$ cat src/rtl/axil_host_arbiter_if.sv
// AXI4-Lite bus bundle between the two-requester arbiter (master) and a
// single AXI4-Lite slave.
interface axil_host_arbiter_if;
    // write address channel
    logic [31:0] awaddr;
    logic        awvalid;
    logic        awready;
    // write data channel
    logic [31:0] wdata;
    logic [3:0]  wstrb;
    logic        wvalid;
    logic        wready;
    // write response channel
    logic [1:0]  bresp;
    logic        bvalid;
    logic        bready;
    // read address channel
    logic [31:0] araddr;
    logic        arvalid;
    logic        arready;
    // read data channel
    logic [31:0] rdata;
    logic [1:0]  rresp;
    logic        rvalid;
    logic        rready;

    modport master (
        output awaddr, awvalid, input awready,
        output wdata, wstrb, wvalid, input wready,
        input  bresp, bvalid, output bready,
        output araddr, arvalid, input arready,
        input  rdata, rresp, rvalid, output rready
    );

    modport slave (
        input  awaddr, awvalid, output awready,
        input  wdata, wstrb, wvalid, output wready,
        output bresp, bvalid, input bready,
        input  araddr, arvalid, output arready,
        output rdata, rresp, rvalid, input rready
    );
endinterface

$ cat src/rtl/axil_host_arbiter.sv
// Two-requester round-robin arbiter in front of one AXI4-Lite master port.
// One transaction in flight at a time; ADDR+RESP is bounded by a timeout
// that forces an error completion. All outputs come straight from flops.
module axil_host_arbiter #(
    parameter int unsigned TIMEOUT_CYC = 1024
) (
    input  logic        clk,
    input  logic        reset,
    input  logic        r0_req_i,
    input  logic        r0_we_i,
    input  logic [31:0] r0_addr_i,
    input  logic [31:0] r0_wdata_i,
    input  logic [3:0]  r0_wstrb_i,
    output logic        r0_ack_o,
    output logic [31:0] r0_rdata_o,
    output logic        r0_err_o,
    input  logic        r1_req_i,
    input  logic        r1_we_i,
    input  logic [31:0] r1_addr_i,
    input  logic [31:0] r1_wdata_i,
    input  logic [3:0]  r1_wstrb_i,
    output logic        r1_ack_o,
    output logic [31:0] r1_rdata_o,
    output logic        r1_err_o,
    output logic        owner_o,
    output logic        busy_o,
    axil_host_arbiter_if.master m_axi
);

    typedef enum logic [1:0] {ST_IDLE, ST_ADDR, ST_RESP, ST_DONE} state_t;

    localparam logic [15:0] TMO_LIMIT = 16'(TIMEOUT_CYC);

    // SLVERR (2'b10) and DECERR (2'b11) both report an error
    function automatic logic resp_is_err(input logic [1:0] resp);
        return (resp == 2'b10) || (resp == 2'b11);
    endfunction

    state_t      state_q, state_d;
    logic        owner_q, owner_d;
    logic        busy_q, busy_d;
    logic        we_q, we_d;
    logic [31:0] addr_q, addr_d;
    logic [31:0] wdata_q, wdata_d;
    logic [3:0]  wstrb_q, wstrb_d;
    logic        awvalid_q, awvalid_d;
    logic        wvalid_q, wvalid_d;
    logic        arvalid_q, arvalid_d;
    logic        bready_q, bready_d;
    logic        rready_q, rready_d;
    logic        ack0_q, ack0_d;
    logic        ack1_q, ack1_d;
    logic [31:0] rdata0_q, rdata0_d;
    logic [31:0] rdata1_q, rdata1_d;
    logic        err0_q, err0_d;
    logic        err1_q, err1_d;
    logic [15:0] tmo_q, tmo_d;

    logic        grant_s;
    logic        grant_we_s;
    logic [15:0] tmo_inc_s;
    logic        fin_s;
    logic [31:0] fin_rdata_s;
    logic        fin_err_s;

    // State and output registers with synchronous reset
    always_ff @(posedge clk) begin
        if (reset) begin
            state_q   <= ST_IDLE;
            owner_q   <= 1'b1;
            busy_q    <= 1'b0;
            we_q      <= 1'b0;
            addr_q    <= 32'h0000_0000;
            wdata_q   <= 32'h0000_0000;
            wstrb_q   <= 4'h0;
            awvalid_q <= 1'b0;
            wvalid_q  <= 1'b0;
            arvalid_q <= 1'b0;
            bready_q  <= 1'b0;
            rready_q  <= 1'b0;
            ack0_q    <= 1'b0;
            ack1_q    <= 1'b0;
            rdata0_q  <= 32'h0000_0000;
            rdata1_q  <= 32'h0000_0000;
            err0_q    <= 1'b0;
            err1_q    <= 1'b0;
            tmo_q     <= 16'h0000;
        end else begin
            state_q   <= state_d;
            owner_q   <= owner_d;
            busy_q    <= busy_d;
            we_q      <= we_d;
            addr_q    <= addr_d;
            wdata_q   <= wdata_d;
            wstrb_q   <= wstrb_d;
            awvalid_q <= awvalid_d;
            wvalid_q  <= wvalid_d;
            arvalid_q <= arvalid_d;
            bready_q  <= bready_d;
            rready_q  <= rready_d;
            ack0_q    <= ack0_d;
            ack1_q    <= ack1_d;
            rdata0_q  <= rdata0_d;
            rdata1_q  <= rdata1_d;
            err0_q    <= err0_d;
            err1_q    <= err1_d;
            tmo_q     <= tmo_d;
        end
    end

    // Next-state logic: arbitration, AXI handshakes, timeout, completion
    always_comb begin
        state_d     = state_q;
        owner_d     = owner_q;
        we_d        = we_q;
        addr_d      = addr_q;
        wdata_d     = wdata_q;
        wstrb_d     = wstrb_q;
        awvalid_d   = awvalid_q;
        wvalid_d    = wvalid_q;
        arvalid_d   = arvalid_q;
        bready_d    = bready_q;
        rready_d    = rready_q;
        tmo_d       = tmo_q;
        ack0_d      = 1'b0;
        ack1_d      = 1'b0;
        rdata0_d    = 32'h0000_0000;
        rdata1_d    = 32'h0000_0000;
        err0_d      = 1'b0;
        err1_d      = 1'b0;
        grant_s     = 1'b0;
        grant_we_s  = 1'b0;
        fin_s       = 1'b0;
        fin_rdata_s = 32'h0000_0000;
        fin_err_s   = 1'b0;
        tmo_inc_s   = tmo_q + 16'd1;

        case (state_q)
            ST_IDLE: begin
                if (r0_req_i || r1_req_i) begin
                    // on a tie the requester that did not go last wins
                    if (r0_req_i && r1_req_i) begin
                        grant_s = ~owner_q;
                    end else begin
                        grant_s = r1_req_i;
                    end
                    if (grant_s) begin
                        grant_we_s = r1_we_i;
                        addr_d     = r1_addr_i;
                        wdata_d    = r1_wdata_i;
                        wstrb_d    = r1_wstrb_i;
                    end else begin
                        grant_we_s = r0_we_i;
                        addr_d     = r0_addr_i;
                        wdata_d    = r0_wdata_i;
                        wstrb_d    = r0_wstrb_i;
                    end
                    owner_d   = grant_s;
                    we_d      = grant_we_s;
                    awvalid_d = grant_we_s;
                    wvalid_d  = grant_we_s;
                    arvalid_d = ~grant_we_s;
                    tmo_d     = 16'h0000;
                    state_d   = ST_ADDR;
                end else begin
                    state_d = ST_IDLE;
                end
            end
            ST_ADDR: begin
                tmo_d = tmo_inc_s;
                if (tmo_inc_s == TMO_LIMIT) begin
                    awvalid_d = 1'b0;
                    wvalid_d  = 1'b0;
                    arvalid_d = 1'b0;
                    fin_s     = 1'b1;
                    fin_err_s = 1'b1;
                end else if (we_q) begin
                    // address and data channels retire independently
                    if (awvalid_q && m_axi.awready) begin
                        awvalid_d = 1'b0;
                    end else begin
                        awvalid_d = awvalid_q;
                    end
                    if (wvalid_q && m_axi.wready) begin
                        wvalid_d = 1'b0;
                    end else begin
                        wvalid_d = wvalid_q;
                    end
                    if ((!awvalid_q || m_axi.awready) && (!wvalid_q || m_axi.wready)) begin
                        bready_d = 1'b1;
                        state_d  = ST_RESP;
                    end else begin
                        state_d = ST_ADDR;
                    end
                end else begin
                    if (m_axi.arready) begin
                        arvalid_d = 1'b0;
                        rready_d  = 1'b1;
                        state_d   = ST_RESP;
                    end else begin
                        state_d = ST_ADDR;
                    end
                end
            end
            ST_RESP: begin
                tmo_d = tmo_inc_s;
                // a response arriving on the last allowed cycle still counts
                if (we_q && m_axi.bvalid) begin
                    bready_d  = 1'b0;
                    fin_s     = 1'b1;
                    fin_err_s = resp_is_err(m_axi.bresp);
                end else if (!we_q && m_axi.rvalid) begin
                    rready_d    = 1'b0;
                    fin_s       = 1'b1;
                    fin_rdata_s = m_axi.rdata;
                    fin_err_s   = resp_is_err(m_axi.rresp);
                end else if (tmo_inc_s == TMO_LIMIT) begin
                    bready_d  = 1'b0;
                    rready_d  = 1'b0;
                    fin_s     = 1'b1;
                    fin_err_s = 1'b1;
                end else begin
                    state_d = ST_RESP;
                end
            end
            ST_DONE: begin
                state_d = ST_IDLE;
            end
            default: begin
                state_d = ST_IDLE;
            end
        endcase

        if (fin_s) begin
            state_d = ST_DONE;
            if (owner_q) begin
                ack1_d   = 1'b1;
                rdata1_d = fin_rdata_s;
                err1_d   = fin_err_s;
            end else begin
                ack0_d   = 1'b1;
                rdata0_d = fin_rdata_s;
                err0_d   = fin_err_s;
            end
        end else begin
            ack0_d = 1'b0;
            ack1_d = 1'b0;
        end

        busy_d = (state_d != ST_IDLE);
    end

    assign r0_ack_o       = ack0_q;
    assign r0_rdata_o     = rdata0_q;
    assign r0_err_o       = err0_q;
    assign r1_ack_o       = ack1_q;
    assign r1_rdata_o     = rdata1_q;
    assign r1_err_o       = err1_q;
    assign owner_o        = owner_q;
    assign busy_o         = busy_q;
    assign m_axi.awaddr   = addr_q;
    assign m_axi.awvalid  = awvalid_q;
    assign m_axi.wdata    = wdata_q;
    assign m_axi.wstrb    = wstrb_q;
    assign m_axi.wvalid   = wvalid_q;
    assign m_axi.bready   = bready_q;
    assign m_axi.araddr   = addr_q;
    assign m_axi.arvalid  = arvalid_q;
    assign m_axi.rready   = rready_q;

endmodule

$ cat src/flat_wrapper.sv
// flat-port wrapper written by rule: the top's interface ports become plain ports
module axil_host_arbiter_flat 
#(
    parameter int unsigned TIMEOUT_CYC = 1024
)
  (clk, reset, r0_req_i, r0_we_i, r0_addr_i, r0_wdata_i, r0_wstrb_i, r0_ack_o, r0_rdata_o, r0_err_o, r1_req_i, r1_we_i, r1_addr_i, r1_wdata_i, r1_wstrb_i, r1_ack_o, r1_rdata_o, r1_err_o, owner_o, busy_o, m_axi_awaddr, m_axi_awvalid, m_axi_awready, m_axi_wdata, m_axi_wstrb, m_axi_wvalid, m_axi_wready, m_axi_bresp, m_axi_bvalid, m_axi_bready, m_axi_araddr, m_axi_arvalid, m_axi_arready, m_axi_rdata, m_axi_rresp, m_axi_rvalid, m_axi_rready);
  axil_host_arbiter_if m_axi_i ();
  input  logic clk;
  input  logic reset;
  input  logic r0_req_i;
  input  logic r0_we_i;
  input  logic [31:0] r0_addr_i;
  input  logic [31:0] r0_wdata_i;
  input  logic [3:0] r0_wstrb_i;
  output logic r0_ack_o;
  output logic [31:0] r0_rdata_o;
  output logic r0_err_o;
  input  logic r1_req_i;
  input  logic r1_we_i;
  input  logic [31:0] r1_addr_i;
  input  logic [31:0] r1_wdata_i;
  input  logic [3:0] r1_wstrb_i;
  output logic r1_ack_o;
  output logic [31:0] r1_rdata_o;
  output logic r1_err_o;
  output logic owner_o;
  output logic busy_o;
  output wire logic [$bits(m_axi_i.awaddr)-1:0] m_axi_awaddr;
  output wire logic [$bits(m_axi_i.awvalid)-1:0] m_axi_awvalid;
  input wire logic [$bits(m_axi_i.awready)-1:0] m_axi_awready;
  output wire logic [$bits(m_axi_i.wdata)-1:0] m_axi_wdata;
  output wire logic [$bits(m_axi_i.wstrb)-1:0] m_axi_wstrb;
  output wire logic [$bits(m_axi_i.wvalid)-1:0] m_axi_wvalid;
  input wire logic [$bits(m_axi_i.wready)-1:0] m_axi_wready;
  input wire logic [$bits(m_axi_i.bresp)-1:0] m_axi_bresp;
  input wire logic [$bits(m_axi_i.bvalid)-1:0] m_axi_bvalid;
  output wire logic [$bits(m_axi_i.bready)-1:0] m_axi_bready;
  output wire logic [$bits(m_axi_i.araddr)-1:0] m_axi_araddr;
  output wire logic [$bits(m_axi_i.arvalid)-1:0] m_axi_arvalid;
  input wire logic [$bits(m_axi_i.arready)-1:0] m_axi_arready;
  input wire logic [$bits(m_axi_i.rdata)-1:0] m_axi_rdata;
  input wire logic [$bits(m_axi_i.rresp)-1:0] m_axi_rresp;
  input wire logic [$bits(m_axi_i.rvalid)-1:0] m_axi_rvalid;
  output wire logic [$bits(m_axi_i.rready)-1:0] m_axi_rready;
  assign m_axi_awaddr = m_axi_i.awaddr;
  assign m_axi_awvalid = m_axi_i.awvalid;
  assign m_axi_i.awready = m_axi_awready;
  assign m_axi_wdata = m_axi_i.wdata;
  assign m_axi_wstrb = m_axi_i.wstrb;
  assign m_axi_wvalid = m_axi_i.wvalid;
  assign m_axi_i.wready = m_axi_wready;
  assign m_axi_i.bresp = m_axi_bresp;
  assign m_axi_i.bvalid = m_axi_bvalid;
  assign m_axi_bready = m_axi_i.bready;
  assign m_axi_araddr = m_axi_i.araddr;
  assign m_axi_arvalid = m_axi_i.arvalid;
  assign m_axi_i.arready = m_axi_arready;
  assign m_axi_i.rdata = m_axi_rdata;
  assign m_axi_i.rresp = m_axi_rresp;
  assign m_axi_i.rvalid = m_axi_rvalid;
  assign m_axi_rready = m_axi_i.rready;
  axil_host_arbiter #(.TIMEOUT_CYC(TIMEOUT_CYC)) u_core (.clk(clk), .reset(reset), .r0_req_i(r0_req_i), .r0_we_i(r0_we_i), .r0_addr_i(r0_addr_i), .r0_wdata_i(r0_wdata_i), .r0_wstrb_i(r0_wstrb_i), .r0_ack_o(r0_ack_o), .r0_rdata_o(r0_rdata_o), .r0_err_o(r0_err_o), .r1_req_i(r1_req_i), .r1_we_i(r1_we_i), .r1_addr_i(r1_addr_i), .r1_wdata_i(r1_wdata_i), .r1_wstrb_i(r1_wstrb_i), .r1_ack_o(r1_ack_o), .r1_rdata_o(r1_rdata_o), .r1_err_o(r1_err_o), .owner_o(owner_o), .busy_o(busy_o), .m_axi(m_axi_i));
endmodule
$ cat config.mk
export PLATFORM = asap7
export DESIGN_NAME = axil_host_arbiter_flat
export DESIGN_NICKNAME = d
export VERILOG_FILES = /design/src/rtl/axil_host_arbiter_if.sv /design/src/rtl/axil_host_arbiter.sv /design/src/flat_wrapper.sv
export SDC_FILE = /design/constraint.sdc
export NUM_CORES = 1
export LEC_CHECK = 0
export BUFFER_PORTS_ARGS = -buffer_cell BUFx2_ASAP7_75t_R
export CAP_MARGIN = 20
export CORE_MARGIN = 2
export CORE_UTILIZATION = 31
export CORNER = WC
export CTS_BUF_LIST = BUFx8_ASAP7_75t_R
export DETAILED_ROUTE_END_ITERATION = 10
export GPL_ROUTABILITY_DRIVEN = 0
export SYNTH_ARGS = -nofsm -noshare
export SYNTH_HDL_FRONTEND = slang
export SYNTH_SLANG_ARGS = --single-unit
$ cat constraint.sdc
# times in ps, capacitances in fF
create_clock -name clk -period 810 [get_ports clk]
set_clock_uncertainty 10 [all_clocks]
set_input_delay 40.5 -clock clk [delete_from_list [all_inputs] [get_ports clk]]
set_output_delay 40.5 -clock clk [all_outputs]
set_load 2 [all_outputs]
==> summary by stage, run 1 <==
Detailed routing
After detailed routing, the average wire length per cell comes to 2.39 um. After the first detailed-routing iteration, the DRC count stood at 176. Detailed routing inserted a total of between 8000 and 9000 vias. The number of design rule violations left after detail routing is 0. The mean number of vias per cell is 6.24. For this block, the routed nets add up to around 3400 um of wire. The final antenna-violating net count is 0. The first detailed-routing pass took 4 iterations.

Synthesis
The post-synthesis area per instance is roughly 0.12 um2. For this run, the number of Yosys warnings is 1. The cell area after technology mapping is 115 um2. The synthesized netlist contains 31 unique library cells. By area, the combinational part of the netlist is dominated by simple AND/OR/NAND/NOR gates.

The post-synthesis share of cell area spent on and, or, nand and nor gates is 27.0%. By area the synthesized netlist is led by DFFHQNx1_ASAP7_75t_R, AND2x2_ASAP7_75t_R, BUFx2_ASAP7_75t_R, OA211x2_ASAP7_75t_R, OR3x1_ASAP7_75t_R. The portion of synthesized cell area occupied by the leading cell type is 41.1%.

After Yosys synthesis, full adders, half adders and majority gates account for 0% of the synthesized area. The share of the synthesized area in compound gates (AO/OA/AOI/OAI) is 14.7%. Counting every net in the synthesized netlist gives 1166.

The XOR/XNOR share of the synthesized area is less than 1%. Sequential elements use around two fifths of the synthesized area. The number of storage elements in the synthesis netlist is 162. The prevailing post-synth register cell is DFFHQNx1_ASAP7_75t_R.

For this run, asynchronously set or reset flops after synthesis account for 0%. The largest total area in the synthesized netlist belongs to DFFHQNx1_ASAP7_75t_R. The cell count after synthesis came out at 983.

Job
The count of maximum capacitance violations is 0.

Global route
The largest net degree at the start of global routing is 77. The overall routing resource usage is 7.38%. The via count of the first global-routing pass is 8358. Summed over all layers, the global routing overflow is 0. The first global-routing pass estimated about 4900 um of wire.

Critical path
The minimum setup slack among reg-to-reg paths is 155 ps. The data arrival time of the worst path is 719 ps. The kind of launch point of the worst setup path is a flop. The classification of the worst setup path is flop to flop.

The largest stage delay on the critical path is 149 ps. Traced cell by cell, the critical path runs through OR5x1 -> OR4x1 -> OR3x1 -> AOI211x1 -> AO221x1 -> AO211x2. The critical path data required time is about 870 ps. The library cell contributing the largest single delay on the critical path is OR5x1_ASAP7_75t_R. The type of element capturing the critical path is a flop. Along the worst path, the maximum fanout reaches 15.

Clock network
Counting the buffers created by CTS gives 17. The longest clock path from root to sink contains 2 buffers. TritonCTS built the clock tree. Clock-pin slew was measured on the worst setup and hold paths at approximately 29 ps. The buffer cell driving the clock tree root is BUFx8_ASAP7_75t_R. The tree built by TritonCTS fans out to 162 sinks. Gates resized during post-CTS repair numbered 0.

CTS built an H-tree with a depth of 4. At the later pin of the worst-skew pair, clock insertion delay measures 94 ps.

Finish
The final instance count without filler cells is 1425. The library cells used most frequently in the layout, excluding fill and tap cells, are BUFx2_ASAP7_75t_R, AND2x2_ASAP7_75t_R, INVx1_ASAP7_75t_R, DFFHQNx1_ASAP7_75t_R, OR3x1_ASAP7_75t_R. The finished cells cover 145 um2.

The count of filler cells inserted in the layout is 1831. The number of diodes added for antenna fixing is 0. The leading cell type in the layout, fill and taps excluded is BUFx2_ASAP7_75t_R. For this run, the post-layout net count is 1455.

The post-route netlist has around 60% of its cells at a drive strength greater than 1. The area added between synthesis and finish is 25.7%.

Die
In this run the core area contains 70 standard-cell rows. The effective utilization at floorplan is between 30% and 40%. The region available for standard cell placement spans 362 um2. The vertical die dimension is 23.3 um. The horizontal die dimension is 23.3 um.

The die covers about 540 um2. The number of I/O pins is 358.

Timing
The share of the cycle needed by the critical path after routing is 80.9%. The relative slew slack is 31.3%. Adding up every negative setup slack in the final design gives 0 ps. The minimum period implied by the final worst setup slack is about 660 ps.

The count of endpoints failing hold in the final timing report was 0. Hold timing on the final database bottoms out at a slack of 14.5 ps. The max-slew violation count is 0. The post-layout worst setup margin is 155 ps. The transition time of the tightest slew-check pin is between 200 and 250 ps. Static timing analysis puts the maximum clock frequency at between 1500 and 2000 MHz. Setup repair after global routing left no endpoint under its margin.

The number of setup violations in the final report is 0.

Place
The post-placement worst setup slack is 156 ps. The standard cell area after detailed placement is 134 um2. The HPWL after detailed placement is 2590 um. The quantity of I/O buffers inserted on ports is 355. Including well taps, the total number of placed cells is 1329.

Status
The flow ran to the end, and the final reports show no timing, DRC or antenna violations.

Power and ir drop
The power density of the placed cells is 3830 nW/um2. Across the VDD grid, the largest voltage drop is 1.33 mV. The leakage power is 1910 nW.

Hold path
The path class of the tightest hold or removal check is input port to flop.
-- area by class of cell --
cell class,instances,area (um2),share of cell area (%)
clock inverters,14,2.67,1.84
inverters,163,7.14,4.94
flip-flops and latches,162,47.2,32.7
well taps,140,4.08,2.82
clock buffers,18,3.15,2.18
multi-input cells,500,48.9,33.8
repair buffers,428,31.4,21.7
-- synth_stat cells, types with 7 or more instances --
library cell / number
AND2x2_ASAP7_75t_R: 216
INVx1_ASAP7_75t_R: 163
DFFHQNx1_ASAP7_75t_R: 162
BUFx2_ASAP7_75t_R: 154
OR3x1_ASAP7_75t_R: 87
OA211x2_ASAP7_75t_R: 75
AO21x1_ASAP7_75t_R: 22
NAND2x1_ASAP7_75t_R: 16
AOI21x1_ASAP7_75t_R: 14
OA21x2_ASAP7_75t_R: 10
OR4x1_ASAP7_75t_R: 8
AND3x1_ASAP7_75t_R: 7
NOR2x1_ASAP7_75t_R: 7
-- power by group --
part	leakage [nW]	switching, mW	total (mW)	internal (mW)
Clock	83.8	0.0786	0.146	0.0677
Combinational	1390	0.0896	0.178	0.0875
Sequential	433	0.00783	0.229	0.221
Total	1910	0.176	0.554	0.376
-- per-layer routing --
metal  global-route usage, %  up-vias  wire length (um)
M4                      3.86      217               447
M7                         0        -                 0
M3                      13.3      628              1430
M2                      15.4     4464              1220
M1                         -     3581                 -
M5                      3.91        2               304
M6                         0        0                 0
-- cells by family (layout without fill, tap and decap cells) --
kind of cell,count (synthesis),in the layout
xor gates and xnor gates,6,6
and+or+nand+nor,351,351
buffers and inverters,321,623
DFF,162,162
AOI/OAI and AO/OA,143,143
-- worst max-delay path, delay by kind of cell (launching register included) --
kind | cells | cell delay [ps]
AND/OR/NAND/NOR | 3 | 306
flip-flops | 1 | 120
AO/OA/AOI/OAI | 3 | 193
-- worst paths after layout --
kind	from	to	cells past startpoint
max	u_core.tmo_q[0]	u_core.state_q[0]	6
min	reset	u_core.m_axi.rready	2
max reg2reg	u_core.tmo_q[0]	u_core.state_q[0]	6
min reg2reg	u_core.tmo_q[7]	u_core.tmo_q[7]	1
-- sequential cells by signal, summed over array words and instances, names as in the netlist, 2 cells and up --
| signal | cells |
|---|---|
| u_core.r1_rdata_o | 32 |
| u_core.m_axi.araddr | 32 |
| u_core.m_axi.wstrb | 4 |
| u_core.m_axi.wdata | 32 |
| u_core.r0_rdata_o | 32 |
| u_core.state_q | 2 |
| u_core.tmo_q | 16 |
-- what timing repair did --
action | 4_1_cts | 5_1_grt
setup endpoints to repair | 0 | 0
hold endpoints to repair | 64 | 0
hold buffers | 64 | 0
setup buffers | 0 | 0
-- stage by stage --
stage                     total power, mW  util [%]
after CTS                           0.561      39.9
after global placement              0.412      37.0
final                               0.554      39.9
after floorplan                     0.380         -
after global routing                0.575      39.9
after detailed placement            0.413      37.0
No activity file was read; power rests on OpenSTA's default activity.
==> run 2, diff against run 1 <==
- clock period: 810 -> 657 ps (I/O delays scaled with it)
==> run 2 against run 1 <==
Compared with the run above: sequential power grew 23%; global-route usage grew 0.075 points; setup slack lost 71 ps.
==> summary by stage, run 2 (synthesis gave the netlist of run 1 again) <==
Critical path
The signal on the critical path passes through OR5x1 -> OR4x1 -> OR3x1 -> AOI211x1 -> BUFx2 -> AOI221x1 -> AOI211x1. For this run, the slowest stage of the critical path takes 122 ps. The sum of buffers and inverters on the critical path is 1.

Among cell families on the critical path, the largest total delay comes from simple AND/OR/NAND/NOR gates. Data arrives at the worst endpoint at 632 ps. At the worst endpoint, the required time is about 700 ps. The cell repeated most along the worst path is AOI211x1_ASAP7_75t_R. The maximum net fanout on the critical path is 9.

The type of element capturing the critical path is a flop. By startpoint and endpoint, the worst setup path is classified as flop to flop. The worst setup path is launched from a flop. The largest individual stage delay along the critical path comes from the cell OR5x1_ASAP7_75t_R.

Finish
Leaving out fill and tap cells, the most frequent cells in the layout are BUFx2_ASAP7_75t_R, AND2x2_ASAP7_75t_R, INVx1_ASAP7_75t_R, DFFHQNx1_ASAP7_75t_R, OR3x1_ASAP7_75t_R. Cells with a size suffix above 1 make up 60.6% of the layout. The area added between synthesis and finish is 26.1%.

The number of diodes added for antenna fixing is 0. Once layout is done, the placed cells without fillers occupy 145 um2. Leaving out fill and tap cells, the most frequent cell in the layout is BUFx2_ASAP7_75t_R. The net total in the final layout is 1462.

Detailed routing
After detailed routing, the average wire length per cell comes to 2.40 um. The first-pass iteration count of the detailed router is 5. The number of vias in the routed layout is roughly 8900. The first-iteration detailed-routing DRC count is 211. Wires add up to 3430 um. Dividing the detail-routed via count by the number of cells gives 6.20. The final antenna-violating net count is 0. In the routed design, unresolved DRC markers number 0.

Clock network
TritonCTS built the clock tree. The setup fix buffers added after clock tree synthesis is 0. The clock drives 162 sinks. The buffer cell driving the clock tree root is BUFx8_ASAP7_75t_R. The largest buffer count on any clock path is 2. The H-tree depth reported by CTS is 4. The clock transition at the registers of the reported paths is 27 ps. Clock tree synthesis inserted a total of 17 buffers. The clock latency of the later-clocked register in the worst-skew pair is approximately 95 ps.

Die
The number of I/O pins is 358. The effective utilization at floorplan is 31.8%. The floorplan has 70 rows.

The horizontal die dimension is ~23 um. The die covers 541 um2. In this run the standard cell core region covers 362 um2. The vertical die dimension is 23.3 um.

Status
The flow ran to the end, and the final reports show no timing, DRC or antenna violations.

Place
The HPWL after detailed placement is approximately 2600 um. The post-placement worst setup slack is 80.8 ps. After detailed placement, the total cell area comes to 135 um2. The quantity of I/O buffers inserted on ports is between 300 and 400.

Timing
The final critical path takes up 87.3% of the cycle. The count of endpoints failing hold in the final timing report is 0. The post-layout worst setup margin is 83.5 ps.

For the finished layout, the period the worst path requires is between 500 and 600 ps. At the pin with the least slew margin, the transition time is 240 ps. In this run the tightest slew margin relative to its limit is 25.1%.

After routing, the total negative slack on setup checks comes to 0 ps. The max-slew violation count is 0. The number of setup violations in the final report is 0. For this run, the top clock speed supported by timing is 1740 MHz.

Setup repair after global routing left no endpoint under its margin.

Hold path
The class of the most critical hold timing path is input port to flop.

Power and ir drop
The power density of the placed cells is between 4000 and 5000 nW/um2. The power after layout is a little under 700 uW. The leakage power is 1910 nW.

Across the VDD grid, the largest voltage drop is 1.32 mV.

Global route
The overall routing resource usage is 7.45%. The first global-routing pass estimated between 4000 and 5000 um of wire. The global-route congestion overflow total is 0. The via count of the first global-routing pass is 8346. The largest net degree at the start of global routing is 77.

Job
Across the run, the number of max-cap violations was 0.
run 2: cell count changes in the layout (fill, tap and decap cells not counted):
cell                      change
BUFx5_ASAP7_75t_R             -3
INVx6_ASAP7_75t_R             -1
BUFx8_ASAP7_75t_R             -1
CKINVDCx6p67_ASAP7_75t_R      +1
INVx3_ASAP7_75t_R             -1
BUFx3_ASAP7_75t_R             +3
INVx2_ASAP7_75t_R             +1
BUFx2_ASAP7_75t_R             +7
run 2: per-stage QoR:
step	hold slack (ps)	utilization [%]	cells
after detailed placement	61.9	37.1	1336
after floorplan	33.8	-	983
after global routing	3.68	40.0	1431
after CTS	4.67	40.0	1431
final	7.95	40.0	1431
after global placement	61.4	37.1	1336
run 2: final cells by class:
| cell class | instances | area [um2] |
|---|---|---|
| fill | 1831 | 217 |
| multi-input combinational | 500 | 48.9 |
| sequential | 162 | 47.2 |
| timing repair buffer | 435 | 31.8 |
| inverter | 163 | 7.14 |
| tap | 140 | 4.08 |
| clock buffer | 17 | 2.97 |
| clock inverter | 14 | 2.89 |
run 2: worst paths after layout:
path / start / to / slack, ps / cells after the start
setup / recovery: u_core.tmo_q[4] / u_core.m_axi.bready / 84 / 7
hold / removal: reset / u_core.m_axi.wvalid / 8 / 2
setup reg to reg: u_core.tmo_q[4] / u_core.m_axi.bready / 84 / 7
hold reg to reg: u_core.tmo_q[7] / u_core.tmo_q[7] / 83 / 1
run 2: what timing repair did:
item | in CTS | in global routing
setup endpoints to repair | 0 | 0
resized for setup | 0 | 0
endpoints found under the hold margin | 64 | 0
hold buffers | 64 | 0
run 2: worst register-to-register path, stage by stage (launching register included):
cell and delay [ps]:
DFFHQNx1_ASAP7_75t_R 96, OR5x1_ASAP7_75t_R 122, OR4x1_ASAP7_75t_R 93, OR3x1_ASAP7_75t_R 62
AOI211x1_ASAP7_75t_R 57, BUFx2_ASAP7_75t_R 58, AOI221x1_ASAP7_75t_R 27, AOI211x1_ASAP7_75t_R 25
run 2: metal layers:
| metal | wire length, um | track usage [%] |
|---|---|---|
| M7 | 0 | 0 |
| M6 | 0 | 0 |
| M5 | 333 | 4.25 |
| M4 | 425 | 3.66 |
| M3 | 1420 | 13.4 |
| M2 | 1250 | 15.6 |
run 2: where the power goes:
part           internal (mW)  switching (mW)
clock network         0.0796          0.0964
registers              0.272         0.00880
logic                  0.109           0.111
total                  0.461           0.216
==> run 3, diff against run 2 <==
- ABC_AREA: unset -> 1
- GPL_TIMING_DRIVEN: unset -> 0
==> run 3 against run 2 <==
Compared with the run above: non-clock buffer count is 166 higher; first-iteration DRC count is 45% lower; sequential share of layout area is 3.4 points lower; register-to-register slack worse by 59 ps; worst hold slack better by 4.1 ps; critical path depth is 7 higher; core utilization is 3.5 points higher; cell area is 12% higher; wire length is 6.3% higher; clock power is 8% higher; critical endpoint is now u_core.tmo_q[13]; largest cell class unchanged; largest power group unchanged.
==> summary by stage, run 3 <==
Status
The run finished with clean final reports.

Finish
Cells with a size suffix above 1 make up 51.8% of the layout. Leaving out fill and tap cells, the most frequent cell in the layout is BUFx2_ASAP7_75t_R. The storage element area is 47.2 um2. The net total in the final layout is 1648. The footprint of the multi-input gates is roughly 50 um2.

The final instance count without filler cells is 1620. The area added between synthesis and finish is 37.4%. The number of diodes added for antenna fixing is 0. The share of the core filled with cells is 43.5%.

The finished cells cover 162 um2. The count of filler cells inserted in the layout is 1919. The library cells used most frequently in the layout, excluding fill and tap cells, are BUFx2_ASAP7_75t_R, INVx1_ASAP7_75t_R, DFFHQNx1_ASAP7_75t_R.

Die
The number of I/O pins is around 360. In this run the horizontal extent of the chip is around 24 um. The core region is 373 um2. After floorplanning, the core was divided into 71 placement rows. The die covers 553 um2.

The vertical die dimension is 23.5 um. For this configuration, the core starts out at a cell density of 31.7%.

Critical path
Of all nets on the critical path, the largest fanout is 10. For the worst flop-to-flop path, the logic depth is 14. Data arrives at the worst endpoint at 693 ps. The capture point of the worst reg-to-reg path is u_core.tmo_q[13]. For the worst setup path, the data required time is 717 ps. The minimum setup slack among reg-to-reg paths is 25 ps. The startpoint of the most critical register-to-register path is u_core.tmo_q[3]. The worst setup path is launched from a flop. The critical path is of the flop to flop type. The type of element capturing the critical path is a flop.

Timing
The transition time of the tightest slew-check pin is ~150 ps. The post-layout worst setup margin is roughly 25 ps. Headroom to the max-slew limit came out at 53.6%. The count of endpoints failing hold in the final timing report is 0. The share of the cycle needed by the critical path after routing is 96.2%. The setup TNS is 0 ps. Setup repair after global routing left no endpoint under its margin.

Static timing analysis puts the maximum clock frequency at 1580 MHz. Setup violations remaining at the end of the flow were counted as 0. The max-slew violation count is 0.

On the final layout, the worst hold slack is 12.1 ps. The minimum period implied by the final worst setup slack is 632 ps.

Detailed routing
For this block, the initial DRC count from the detailed router was 117. The final routed wirelength across all metal layers is 3650 um. After detailed routing, the number of remaining DRC violations is 0.

The final route contains 9772 vias. In this run the remaining antenna-violating nets after routing total 0. The M2 wire length is 1350 um. Dividing the detail-routed via count by the number of cells gives just over 6. The average detailed-routed wire length per instance is 2.25 um.

Before antenna repair, the detailed router went through 3 iterations. The routed design uses between 1500 and 2000 um of M3 wire. The routed length on M4 is 325 um.

Clock network
The clock transition at the registers of the reported paths is 30 ps. The H-tree generated during clock tree synthesis spans 4 levels. The largest buffer count on any clock path is 2.

Clock tree synthesis found a total of 162 sinks. The clock buffer count from CTS is 17. TritonCTS built the clock tree. Clock latency on the worst-skew pair, taken at its later pin, is 97 ps. CTS placed an instance of BUFx8_ASAP7_75t_R at the clock tree root.

Place
The HPWL after detailed placement is 2940 um. The quantity of I/O buffers inserted on ports is 354. The post-placement worst setup slack is -42.2 ps. Including well taps, the total number of placed cells is ~1500.

The standard cell area after detailed placement is 148 um2.

Hold path
The hold path startpoint is m_axi_rresp[1]. The endpoint with the worst hold slack is u_core.r0_err_o. The worst hold path was traced through 5 stages.

The class of the most critical hold timing path is input port to flop.

Power and ir drop
The power density of the placed cells is 4320 nW/um2. The proportion of power drawn by combinational gates is 34.5%. The clock share of power is about 27%. The peak supply drop is 1.50 mV. The share of total power dissipated in sequential elements is approximately two fifths. The cell-internal power is 468 uW.

For this design the total switching power over the nets is 232 uW. The switching share of total power is around 33%. In this run the static leakage power is between 2000 and 2500 nW. Power comes to ~700 uW.

Synthesis
Counting flops and latches in the post-synthesis netlist gives 162. Summing the sequential cell areas from Yosys gives roughly two fifths of the chip area. The cell type with the largest total area after synthesis is DFFHQNx1_ASAP7_75t_R. The portion of synthesized cell area occupied by the leading cell type is 40.0%.

The number of warnings issued by yosys is 1. For this run, asynchronously set or reset flops after synthesis account for 0%. By count the netlist is led by INVx1_ASAP7_75t_R, DFFHQNx1_ASAP7_75t_R, BUFx2_ASAP7_75t_R, AO21x1_ASAP7_75t_R, NOR2x1_ASAP7_75t_R. The average instance in the mapped netlist occupies 0.118 um2. The post-synth net total is 1180. The synthesized netlist cell count is between 900 and 1000.

The most instantiated library cell after synthesis is INVx1_ASAP7_75t_R. For this run, the leading register cell type out of synthesis is DFFHQNx1_ASAP7_75t_R. Yosys attributes the largest share of cell area to DFFHQNx1_ASAP7_75t_R, AO21x1_ASAP7_75t_R, BUFx2_ASAP7_75t_R, INVx1_ASAP7_75t_R, OA211x2_ASAP7_75t_R. The cell area after technology mapping is 118 um2. The distinct cell type count after synthesis is 30.

Global route
The first-pass GRT wire length is 5360 um. The global-route congestion overflow total is 0. The overall routing resource usage is 7.77%. The largest net degree at the start of global routing is 19.

The via count of the first global-routing pass is just over 9000.

Job
The count of maximum capacitance violations is 0.
## run 3: cell types whose count changed after synthesis, sizes merged, moves of 21 or more
cell and delta:
AND2 -200, AO21 +120, NOR2 +93, OR3 -85
NAND2 +54, INV +29, NAND3 +21
## run 3: worst max path at each step
stage,endpoint,startpoint,depth (start not counted),slack (ps)
finish,u_core.tmo_q[13],u_core.tmo_q[3],14,25
global route,u_core.r0_rdata_o[11],u_core.tmo_q[3],13,0.5
CTS,u_core.r1_rdata_o[9],u_core.tmo_q[2],13,2
detailed placement,u_core.tmo_q[11],u_core.state_q[0],10,-42
global placement,u_core.tmo_q[12],u_core.state_q[0],10,-53
floorplan,u_core.r0_rdata_o[10],u_core.tmo_q[0],13,37
## run 3: final cells by class
type	count	area share, %
timing repair buffer	449	20.2
clock inverter	15	2.47
tap	142	2.55
sequential	162	29.1
inverter	192	5.27
clock buffer	17	1.83
buffer	152	7.66
multi-input combinational	491	30.9
## run 3: what timing repair did
| item | in CTS | in global routing |
|---|---|---|
| hold endpoints to repair | 72 | 0 |
| pin swaps | 2 | 8 |
| setup buffers | 4 | 18 |
| resized for setup | 2 | 4 |
| endpoints found under the setup margin | 76 | 76 |
| hold buffers | 72 | 0 |
| gates cloned | 0 | 1 |
## run 3: cell families after synthesis
kind of cell	synth area share, %
flops	40.0
compound gates	23.2
xor+xnor	0.815
buf+inv	17.7
simple gates	18.3
## run 3: per-layer routing
layer	part of all wire [%]	track usage (%)	vias to the layer above
M1	-	-	3964
M2	37	15.9	4979
M3	43	14.3	573
M4	8.9	2.98	256
M5	11	5.30	0
M6	0	0	0
M7	0	0	-
## run 3: critical path, stage by stage, from the launching register on
cell and delay (ps):
DFFHQNx1_ASAP7_75t_R 111, NOR2x2_ASAP7_75t_R 39, NAND2x2_ASAP7_75t_R 35, NOR2x2_ASAP7_75t_R 32, XOR2x2_ASAP7_75t_R 65, INVx2_ASAP7_75t_R 14, NAND3x1_ASAP7_75t_R 32, NOR2x2_ASAP7_75t_R 29
BUFx2_ASAP7_75t_R 38, AOI21x1_ASAP7_75t_R 26, OAI21x1_ASAP7_75t_R 47, INVx5_ASAP7_75t_R 41, BUFx12f_ASAP7_75t_R 40, NAND3x1_ASAP7_75t_R 19, AOI21x1_ASAP7_75t_R 20
## run 3: power groups by stage
stage / Combinational (mW) / Sequential, mW / Clock [mW]
detailed placement: 0.234 / 0.279 / 0
floorplan: 0.165 / 0.279 / 0
global route: 0.255 / 0.271 / 0.200
finish: 0.242 / 0.270 / 0.190
CTS: 0.242 / 0.270 / 0.192
global placement: 0.234 / 0.279 / 0
